## config.mk

```make
export PLATFORM = asap7
export DESIGN_NAME = skip_counter_reg
export DESIGN_NICKNAME = d
export VERILOG_FILES = /design/src/rtl/skip_counter_reg.sv
export SDC_FILE = /design/constraint.sdc
export NUM_CORES = 1
export LEC_CHECK = 0
export BUFFER_PORTS_ARGS = -buffer_cell BUFx4_ASAP7_75t_R
export CORE_AREA = 1 1 5.1 5.3
export CORNER = TC
export DETAILED_ROUTE_END_ITERATION = 6
export DIE_AREA = 0 0 6.1 6.3
export GPL_TIMING_DRIVEN = 0
export PLACE_DENSITY = 0.71
export SYNTH_ARGS = -nofsm -noshare
export SYNTH_HDL_FRONTEND = slang
export SYNTH_SLANG_ARGS = --single-unit
```

## constraint.sdc

```tcl
# times in ps, capacitances in fF
create_clock -name clk -period 510 [get_ports clk]
set_input_delay 76.5 -clock clk [delete_from_list [all_inputs] [get_ports clk]]
set_output_delay 76.5 -clock clk [all_outputs]
set_load 1 [all_outputs]
```

## src/rtl/skip_counter_reg.sv

```systemverilog
// Modulo sequence/slot counter with hold/inc/dec/load commands, an optional
// skipped value, wrap or saturate boundary handling and clear on a status rise.
module skip_counter_reg #(
    parameter int unsigned WIDTH    = 2,
    parameter int unsigned MOD_VAL  = 4,
    parameter int unsigned SKIP_EN  = 1,
    parameter int unsigned SKIP_VAL = 3,
    parameter int unsigned SAT_MODE = 0
) (
    input  logic             clk,
    input  logic             rst_n,
    input  logic             status,
    input  logic [1:0]       count,
    input  logic [WIDTH-1:0] load_data,
    output logic [WIDTH-1:0] register,
    output logic             wrap,
    output logic             sat,
    output logic             err
);

    typedef enum logic [1:0] {
        CMD_HOLD = 2'b00,
        CMD_INC  = 2'b01,
        CMD_DEC  = 2'b10,
        CMD_LOAD = 2'b11
    } cmd_e;

    // One extra bit so MOD_VAL == 2**WIDTH needs no special case.
    localparam logic [WIDTH:0] TOP   = (WIDTH+1)'(MOD_VAL - 1);
    localparam logic [WIDTH:0] MODV  = (WIDTH+1)'(MOD_VAL);
    localparam logic [WIDTH:0] SKIPV = (WIDTH+1)'(SKIP_VAL);
    localparam logic [WIDTH:0] ONE   = (WIDTH+1)'(1);
    localparam logic           SKIP_ON = (SKIP_EN != 0);
    localparam logic           SAT_ON  = (SAT_MODE != 0);

    logic [WIDTH:0] cnt_q, cnt_d;
    logic           status_q;
    logic           wrap_d, sat_d, err_d;
    logic           rise;
    cmd_e           cmd;

    logic [WIDTH:0] inc_a, inc_b, dec_a, dec_b, ld_ext;
    logic           inc_skip, dec_skip, inc_x, dec_x, load_ok;

    assign register = cnt_q[WIDTH-1:0];
    assign rise     = status & ~status_q;
    assign cmd      = cmd_e'(count);

    // Single step, then a second step in the same direction if the first lands on the skip value.
    always_comb begin
        inc_a    = (cnt_q == TOP) ? '0 : cnt_q + ONE;
        inc_skip = SKIP_ON && (inc_a == SKIPV);
        inc_b    = (inc_a == TOP) ? '0 : inc_a + ONE;
        inc_x    = (cnt_q == TOP) || (inc_skip && (inc_a == TOP));

        dec_a    = (cnt_q == '0) ? TOP : cnt_q - ONE;
        dec_skip = SKIP_ON && (dec_a == SKIPV);
        dec_b    = (dec_a == '0) ? TOP : dec_a - ONE;
        dec_x    = (cnt_q == '0) || (dec_skip && (dec_a == '0));

        ld_ext   = {1'b0, load_data};
        load_ok  = (ld_ext < MODV) && !(SKIP_ON && (ld_ext == SKIPV));
    end

    always_comb begin
        cnt_d  = cnt_q;
        wrap_d = 1'b0;
        sat_d  = 1'b0;
        err_d  = 1'b0;
        if (rise) begin
            cnt_d = '0;
        end else if (!status) begin
            unique case (cmd)
                CMD_HOLD: cnt_d = cnt_q;
                CMD_INC: begin
                    if (inc_x && SAT_ON) begin
                        sat_d = 1'b1;
                    end else begin
                        cnt_d  = inc_skip ? inc_b : inc_a;
                        wrap_d = inc_x;
                    end
                end
                CMD_DEC: begin
                    if (dec_x && SAT_ON) begin
                        sat_d = 1'b1;
                    end else begin
                        cnt_d  = dec_skip ? dec_b : dec_a;
                        wrap_d = dec_x;
                    end
                end
                CMD_LOAD: begin
                    if (load_ok) cnt_d = ld_ext;
                    else         err_d = 1'b1;
                end
                default: cnt_d = cnt_q;
            endcase
        end
    end

    always_ff @(posedge clk or negedge rst_n) begin
        if (!rst_n) begin
            cnt_q    <= '0;
            status_q <= 1'b0;
            wrap     <= 1'b0;
            sat      <= 1'b0;
            err      <= 1'b0;
        end else begin
            cnt_q    <= cnt_d;
            status_q <= status;
            wrap     <= wrap_d;
            sat      <= sat_d;
            err      <= err_d;
        end
    end

endmodule

```

Yosys cells after proc, flatten, opt, wreduce, memory -nomap -nowiden
Index checks and enable logic that the tools add are counted.
Widths: inputs -> output; s select.

storage, ports and cells
  register bits = 6
  bits of input ports = 7
  output and inout bits = 5
  logic and storage cells = 42

operators by class
  add/subtract/negate cells = 3
  equal/unequal tests = 10
  muxes and demuxes = 16
  bitwise operators = 2
  reductions and logical operators = 7

operators by type and width
  operator             count
  $mux 3               8
  $eq 3x2->1 const B   3
  $pmux 3 s3           1
  $eq 2x2->1 const B   3
  $logic_not 3->1      2
  $mux 1               6
  $sub 3x1->3 const B  2
  $add 3x1->3 const B  1
  $ne 3x3->1 const B   1
  $reduce_and 3->1     1
  $eq 2x1->1 const B   1
  $logic_not 2->1      1
  $logic_or 1x1->1     2
  $ne 2x1->1 const B   1
  $ne 2x2->1 const B   1
  $pmux 1 s2           1
  $and 1x1->1          1
  $logic_and 1x1->1    1
  $not 1->1            1

Logic depth before layout (Yosys ltp)
Gate-level depths: netlist of run 1.

  depth after elaboration = 8
  gate-level depth with buffers = 5
  gate-level depth less buffers = 4

Worst setup path before layout of run 1
No wires, ideal clock.

  path kind = input to register
  from = input count[0]
  to = register cnt_q[2]
  library setup time = 8.5 ps
  arrival time = 196.7 ps
  data required time = 501.5 ps
  setup slack = 304.8 ps
  cell stages on the path = 4
  path buffers = 0
  cell sequence = INVx1 -> AO221x2 -> OR3x1 -> OA211x2

on the way
  cells in the longest elaborated chain, start to end = 4
  elaborated cells between the ends (all ways) = 10
  those cells by class = eq/ne: 5; mux: 3; reduce/logical: 2

ends and longest elaborated chain
  item                                      RTL line  text
  start: declaration                        13        input logic [1:0] count,
  $eq 2x1->1 or $eq 2x2->1 (tied branches)  73        unique case (cmd)
  $pmux 3 s3                                73
  $mux 3                                    72        end else if (!status) begin
  $mux 3                                    70        if (rise) begin
  end signal: assignment                    108       cnt_q <= cnt_d;
  end: declaration                          36        logic [WIDTH:0] cnt_q, cnt_d;

Several ways; a longest one is shown, not always the timed one. The select of a mux whose other input is x is not followed.
A chain may end at the register's enable or synchronous reset.

Worst setup path in the final report of run 1
  from = register cnt_q[0]
  to = output register[0]

RTL lines
  item              RTL line  text
  end: declaration  15        output logic [WIDTH-1:0] register,

No word-level cell between the ends.

==> run metrics, run 1 <==
worst-skew pair later-pin latency=35 ps; synthesized area per cell=0.123 sq um; die area=38.4 sq um; Switch Pwr=0.0000122 W; final wirelength=103 um; Syn-to-layout area delta=38.8%; Max-slew headroom=0.815; first-pass GRT wire length=183 um; Placeable Area=16.4 sq um; drt pass-1 iters=3; reg2reg start=cnt_q[0]; Final Skew=1.42 ps; grt ovf=0; antenna violation net count after detailed routing=0; Synth warnings=1; crit path DAT=184 ps; vias per inst=4.84; crit share post-route=0.511; Die Ht=6.30 um; ANT cells=0; commonest non-fill, non-tap cell in the layout=BUFx4; Synth Instances=49; Peak VDD IR=1.08 mV; Final #Nets=76; most frequent cells in the layout=10 x BUFx4, 7 x INVx1; HPWL Detailed=83.4 um; worst path required time=434 ps; reg2reg end=cnt_q[2]; RSZ-0062 raised after global routing=no; Synth area leader=DFFASRHQNx1; leakage=5.81 nW; crit-path max cell delay=78 ps; max_cap viols=0; Flop pwr share=0.322; FF-to-FF path depth=4; Yosys reg bits=6; run status=finished clean; fmax=3830 MHz; worst slew pin tran=59.1 ps; CTS tree=done; part of the power in combinational logic=0.400; Worst Setup SP=cnt_q[0]; Reg clk slew, reported paths=12 ps; fin crit period=261 ps; final setup TNS=0 ps; Die W=6.10 um; post-synth top area share=0.379; Cell Rows=15; I/O pin cnt=12; # fillers=90; GRT Resource Usage Total=0.0386; final count of negative-setup-slack endpoints=0; Initial Util=0.366; critical-path cell list=INVx1, BUFx2, BUFx4; Clk network pwr share=0.278; crit path to=register[0]; vias in the first global route=452; HP Class=input port to asynchronous set/reset pin; endpoint type of the worst setup path=primary output; largest net degree at the start of global routing=9; proportion of layout cells with a drive suffix above 1=0.478; Seq/Total Area, Yosys=0.379; Sw Share=0.320; # Post-CTS Setup Buffers=0; cts bufs inserted=3; via count=469; gpl congestion=0.474; crit start category=register; count of different cell masters after synthesis=18; synthesized cell area=6.01 sq um; Placed Area=8.12 sq um; CTS Sinks=6; First DRT Iteration DRCs=5; Post-Place Cells=94; Max Fanout on Critical Path=7; Design Area, Final=8.34 sq um; drt wl/cell=1.06 um; Fin Hold WS=37.4 ps; slowest stage cell, crit path=DFFASRHQNx1; Clock Path Buffers=2; Hold-fix buffers, CTS=0; DRC=0; CP Class=register to primary output; root buffer cell=BUFx2; P per Cell Area=4570 nW/um^2; PostCTS Resize Cnt=0; R2R setup slack=307 ps; Synth area leaders=DFFASRHQNx1 38%, OA211x2 12%, AO21x1 7.3%, AND3x1 5.8%, INVx1 5.1%; # port buffers=10; Fin. Hold Viols=0; Layout Cells excl Fill=97; H-tree depth=1; internal power=0.0000259 W; fin. max-slew vios=0
==> synth_stat cells <==
cell / count
INVx1: 7
DFFASRHQNx1: 6
OA211x2: 6
AO21x1: 5
AND3x1: 4
BUFx2: 3
NAND2x1: 3
OA21x2: 3
INVx2: 2
OR3x1: 2
AND3x2: 1
AND4x1: 1
AND4x2: 1
AO221x2: 1
BUFx6f: 1
OA22x2: 1
TIEHIx1: 1
TIELOx1: 1
==> critical path: cells and delay by family (launching register included) <==
kind                   cells  cell delay, ps
buffers and inverters      3              69
DFF                        1              78
==> flip-flops by register name (all words and copies together), names as in the netlist <==
register	count
cnt_q	3
err	1
status_q	1
wrap	1
==> stage by stage <==
step	setup slack (ps)	util	total power, W
2_1_floorplan	305	-	0.0000230
3_3_place_gp	269	0.495	0.0000277
3_5_place_dp	268	0.495	0.0000277
4_1_cts	249	0.508	0.0000384
5_1_grt	243	0.508	0.0000397
6_report	249	0.508	0.0000381
==> power groups by stage <==
stage          registers [W]  logic (W)  clock network, W
2_1_floorplan      0.0000123  0.0000107                 0
3_3_place_gp       0.0000125  0.0000152                 0
3_5_place_dp       0.0000125  0.0000152                 0
4_1_cts            0.0000123  0.0000153         0.0000108
5_1_grt            0.0000124  0.0000160         0.0000113
6_report           0.0000123  0.0000153         0.0000106
==> how the worst min path moves through the flow <==
stage	startpoint	slack, ps	depth (start not counted)	end
detailed placement	rst_n	77	1	status_q
global placement	rst_n	77	1	cnt_q[0]
floorplan	rst_n	55	0	cnt_q[0]
finish	rst_n	37	1	status_q
CTS	rst_n	37	1	cnt_q[2]
global route	rst_n	36	1	cnt_q[2]
==> cell type report <==
cell class | instances | area [sq um] | share of cell area
tie | 7 | 0.306 | 0.0367
clock buffer | 3 | 0.219 | 0.0262
timing repair buffer | 10 | 1.02 | 0.122
inverter | 9 | 0.423 | 0.0507
sequential | 6 | 2.27 | 0.273
buffer | 4 | 0.365 | 0.0437
tap | 30 | 0.875 | 0.105
multi-input combinational | 28 | 2.86 | 0.343
==> per-layer routing <==
metal / global-route usage / routed length, um
M6: 0 / 0
M3: 0.0627 / 47
M5: 0.0196 / 3
M2: 0.0860 / 40
M4: 0.0252 / 11
M7: 0 / 0
==> cells by family after synthesis <==
logic type      after synthesis  synth area share
compound gates               16             0.291
buf+inv                      13             0.131
simple gates                 12             0.184
flops                         6             0.379
other cells                   2            0.0146
(Power assumes the default switching activity.)
==> run 2, diff against run 1 <==
--- a/config.mk
+++ b/config.mk
@@ -11,7 +11,7 @@
 export DETAILED_ROUTE_END_ITERATION = 6
 export DIE_AREA = 0 0 6.1 6.3
 export GPL_TIMING_DRIVEN = 0
-export PLACE_DENSITY = 0.71
+export PLACE_DENSITY = 0.73
 export SYNTH_ARGS = -nofsm -noshare
 export SYNTH_HDL_FRONTEND = slang
 export SYNTH_SLANG_ARGS = --single-unit
==> constraint.sdc (replaced) <==
# times in ps, capacitances in fF
create_clock -name clk -period 235 [get_ports clk]
set_input_delay 35.25 -clock clk [delete_from_list [all_inputs] [get_ports clk]]
set_output_delay 35.25 -clock clk [all_outputs]
set_load 1 [all_outputs]
==> run metrics, run 2 (synthesis gave the netlist of run 1 again) <==
run status=finished clean; fin crit period=219 ps; ANT cells=0 (unchanged); first-pass GRT wire length=180 um (-1.6%); vias per inst=4.96 (+2.6%); root buffer cell=BUFx2; cts bufs inserted=3 (unchanged); most frequent cells in the layout=10 x BUFx4, 7 x INVx1, 7 x BUFx2; antenna violation net count after detailed routing=0 (unchanged); crit path DAT=184 ps (about the same); endpoint type of the worst setup path=primary output; Max Fanout on Critical Path=7 (unchanged); Reg clk slew, reported paths=12 ps (about the same); via count=486 (+3.6%); First DRT Iteration DRCs=3 (-2); Fin. Hold Viols=0 (unchanged); worst-skew pair later-pin latency=35 ps (about the same); fin. max-slew vios=0 (unchanged); I/O pin cnt=12 (unchanged); routed length on M2=39 um (-2.5%); # port buffers=10 (unchanged); CTS Sinks=6 (unchanged); grt ovf=0 (unchanged); Cell Rows=15 (unchanged); Clock Path Buffers=2 (unchanged); P per Cell Area=9830 nW/um^2 (+120%); Max-slew headroom=0.814 (-0.000925); largest net degree at the start of global routing=9 (unchanged); FF-to-FF path depth=4 (unchanged); gpl congestion=0.473 (-0.23%); Peak VDD IR=3.04 mV (+180%); CP Class=register to primary output; PostCTS Resize Cnt=0 (unchanged); Initial Util=0.366 (unchanged); Die W=6.10 um (unchanged); Syn-to-layout area delta=40.0%; Worst Setup SP=cnt_q[0]; Pwr Total=0.0000827 W (+120%); HP Class=input port to asynchronous set/reset pin; fmax=4570 MHz; worst slew pin tran=59.4 ps (+0.296 ps); vias in the first global route=453 (+0.22%); final count of negative-setup-slack endpoints=0 (unchanged); drt pass-1 iters=4 (+1); # fillers=90 (unchanged); M4 Routed Length=14 um (+27%); die area=38.4 sq um (unchanged); reg2reg start=cnt_q[0]; Final #Nets=77 (+1.3%); crit share post-route=0.932; footprint of the multi-input gates=2.86 sq um (unchanged); reg2reg end=cnt_q[2]; Placeable Area=16.4 sq um (unchanged); proportion of layout cells with a drive suffix above 1=0.485 (+0.00768); HPWL Detailed=84.5 um (+1.3%); Final Skew=1.60 ps (+0.176 ps); register area=2.27 sq um (unchanged); worst path required time=200 ps (-234 ps); crit start category=register; R2R setup slack=31 ps (-276 ps); GRT Resource Usage Total=0.0359 (-0.00270); drt wl/cell=1.05 um (-1.0%); final wirelength=103 um (unchanged); RSZ-0062 raised after global routing=no; max_cap viols=0 (unchanged); final setup TNS=0 ps (unchanged); CTS tree=done; DRC=0 (unchanged); # Post-CTS Setup Buffers=0 (unchanged); Top reg by flops=cnt_q; commonest non-fill, non-tap cell in the layout=BUFx4; max reg flops=3 (unchanged); crit path to=register[0]; Die Ht=6.30 um (unchanged); H-tree depth=1 (unchanged); leakage=5.88 nW (+1.2%); routed wl M3=46 um (-2.1%)
==> run 2: metrics by stage <==
stage | utilization | worst slack, ps | hold slack (ps) | instance area [sq um] | instances
floorplan | - | 45.1 | 14.1 | 6.23 | 54
global placement | 0.495 | 33.7 | 35.3 | 8.12 | 94
detailed placement | 0.495 | 34.9 | 35.4 | 8.12 | 94
CTS | 0.513 | 15.5 | 12.1 | 8.41 | 98
global route | 0.513 | 8.41 | 11.4 | 8.41 | 98
finish | 0.513 | 16.1 | 12.3 | 8.41 | 98
==> run 2: per-layer routing <==
metal | GRT usage | part of all wire | up-vias
M7 | 0 | 0 | -
M3 | 0.0635 | 0.45 | 32
M2 | 0.0839 | 0.38 | 249
M4 | 0.0218 | 0.14 | 6
M6 | 0 | 0 | 0
M1 | - | - | 199
M5 | 0.00871 | 0.019 | 0
==> run 2: cell type report <==
| type | count | share of cell area |
|---|---|---|
| tie cells | 7 | 0.0364 |
| flip-flops and latches | 6 | 0.270 |
| plain buffers | 4 | 0.0433 |
| inverters | 9 | 0.0503 |
| clock buffers | 3 | 0.0260 |
| repair buffers | 11 | 0.130 |
| well taps | 30 | 0.104 |
| multi-input cells | 28 | 0.340 |
==> run 2: worst min path at each step <==
stage | from | cells after the start | slack [ps] | to
detailed placement | rst_n | 1 | 35 | err
global placement | rst_n | 1 | 35 | cnt_q[0]
finish | rst_n | 2 | 12 | err
global route | status | 1 | 11 | status_q
floorplan | rst_n | 0 | 14 | cnt_q[0]
CTS | rst_n | 2 | 12 | err
==> run 2: report_power, final <==
group / internal, W / switching [W]
Sequential: 0.0000243 / 0.00000240
Clock: 0.0000129 / 0.00000976
Combinational: 0.0000193 / 0.0000140
Total: 0.0000565 / 0.0000262
==> run 2: worst max-delay path: stages (launching register included) <==
cell and delay, ps:
DFFASRHQNx1 79, INVx1 24, BUFx2 22, BUFx4 22
==> run 2: repair_timing <==
action                     CTS  global route
hold buffers                 1             0
setup endpoints to repair    0             0
hold endpoints to repair     6             0
==> run 3, diff against run 2 <==
--- a/config.mk
+++ b/config.mk
@@ -12,6 +12,7 @@
 export DIE_AREA = 0 0 6.1 6.3
 export GPL_TIMING_DRIVEN = 0
 export PLACE_DENSITY = 0.73
+export SETUP_SLACK_MARGIN = 50.0
 export SYNTH_ARGS = -nofsm -noshare
 export SYNTH_HDL_FRONTEND = slang
 export SYNTH_SLANG_ARGS = --single-unit
==> run metrics, run 3 (synthesis gave the netlist of run 1 again) <==
crit path DAT=233 ps (+49 ps); DP Worst Slack=33.8 ps (-1.18 ps); P per Cell Area=10500 nW/um^2 (+6.5%); Final #Nets=80 (+3.9%); CTS tree=done; via count=508 (+4.5%); drt pass-1 iters=2 (-2); ANT cells=0 (unchanged); Final Skew=1.85 ps (+0.257 ps); CTS Sinks=6 (unchanged); First DRT Iteration DRCs=9 (+6); worst slew pin tran=44.5 ps (-14.8 ps); CP most frequent cell=OA211x2; DRC=0 (unchanged); vias per inst=5.03 (+1.4%); largest net degree at the start of global routing=9 (unchanged); HPWL Detailed=86.7 um (+2.6%); commonest non-fill, non-tap cell in the layout=BUFx4; worst-skew pair later-pin latency=35 ps (about the same); gpl congestion=0.461 (-2.6%); cts bufs inserted=3 (unchanged); endpoint type of the worst setup path=register; R2R setup slack=31 ps (about the same); max reg flops=3 (unchanged); run status=finished clean; max_cap viols=0 (unchanged); Die W=6.10 um (unchanged); slowest stage cell, crit path=DFFASRHQNx1; crit-path max cell delay=59 ps (-19 ps); critical-path cell list=BUFx6f, BUFx12f, OA211x2, OR3x1, OA211x2; Top reg by flops=cnt_q; fin crit period=204 ps (-14.6 ps); CP Class=register to register; antenna violation net count after detailed routing=0 (unchanged); proportion of layout cells with a drive suffix above 1=0.507 (+0.0217); Initial Util=0.366 (unchanged); die area=38.4 sq um (unchanged); # fillers=95 (+5.6%); worst setup margin=30.6 ps (+14.6 ps); Max Fanout on Critical Path=7 (unchanged); H-tree depth=1 (unchanged); RSZ-0062 raised after global routing=yes; Fin. Hold Viols=0 (unchanged); drt wl/cell=1.12 um (+6.5%); Clock Path Buffers=2 (unchanged); Syn-to-layout area delta=51.0%; Die Ht=6.30 um (unchanged); crit share post-route=0.870 (-0.0619); worst path required time=264 ps (+64 ps); leakage=6.92 nW (+18%); crit start category=register; Cell Rows=15 (unchanged); Peak VDD IR=3.29 mV (+8.1%); grt ovf=0 (unchanged); Placeable Area=16.4 sq um (unchanged); fin. max-slew vios=0 (unchanged); vias in the first global route=470 (+3.8%); fmax=4890 MHz (+7.1%); Reg clk slew, reported paths=12 ps (about the same); I/O pin cnt=12 (unchanged); first-pass GRT wire length=185 um (+2.8%); HP Class=input port to asynchronous set/reset pin; most frequent cells in the layout=8 x BUFx4, 7 x INVx1, 6 x OA211x2, 6 x DFFASRHQNx1, 6 x TIEHIx1; root buffer cell=BUFx2; # port buffers=10 (unchanged); final wirelength=113 um (+9.7%); Max-slew headroom=0.861 (+0.0464); GRT Resource Usage Total=0.0376 (+0.00171); final setup TNS=0 ps (unchanged); Pwr Total=0.0000949 W (+15%); final count of negative-setup-slack endpoints=0 (unchanged)
[run 3: cell type report]
type	instances	area, sq um	area share
Buffer	4	0.452	0.0498
Clock buffer	3	0.219	0.0241
Tie cell	7	0.306	0.0338
Tap cell	30	0.875	0.0965
Multi-Input combinational cell	28	2.86	0.315
Timing Repair Buffer	14	1.62	0.178
Sequential cell	6	2.27	0.251
Inverter	9	0.467	0.0514
[run 3: what timing repair did]
action | CTS | global route
hold endpoints to repair | 6 | 0
setup buffers | 1 | 2
gates resized for setup | 10 | 1
endpoints found under the setup margin | 4 | 5
pin swaps | 0 | 6
hold buffers | 1 | 0
[run 3: worst max-delay path: cells and delay by family, from the launching register on]
kind / cells / cell delay (ps)
AOI/OAI and AO/OA: 2 / 65
buffers and inverters: 2 / 43
DFF: 1 / 59
and+or+nand+nor: 1 / 28
[run 3: layer usage]
metal,global-route usage,wire length (um)
M2,0.0846,42
M3,0.0667,50
M4,0.0218,17
M5,0.0131,2
M6,0,0
M7,0,0
[run 3: final timing paths]
check,start,endpoint,cells past startpoint
setup / recovery,cnt_q[1],cnt_q[2],5
hold / removal,rst_n,cnt_q[1],2
setup reg to reg,cnt_q[1],cnt_q[2],5
hold reg to reg,cnt_q[2],wrap,1
max in group asynchronous,rst_n,err,2
min in group clk,status,status_q,1
[run 3: report_power, final]
| part | leakage [nW] | switching [W] | internal (W) |
|---|---|---|---|
| logic | 5.75 | 0.0000176 | 0.0000281 |
| registers | 0.966 | 0.00000188 | 0.0000243 |
| clock network | 0.205 | 0.0000101 | 0.0000129 |
[run 3: metrics by stage]
step / util / hold WS [ps] / cell area [sq um] / instances
2_1_floorplan: - / 14.1 / 6.23 / 54
3_3_place_gp: 0.495 / 35.3 / 8.12 / 94
3_5_place_dp: 0.495 / 35.4 / 8.12 / 94
4_1_cts: 0.535 / 10.9 / 8.78 / 99
5_1_grt: 0.553 / 10.4 / 9.07 / 101
6_report: 0.553 / 11.2 / 9.07 / 101
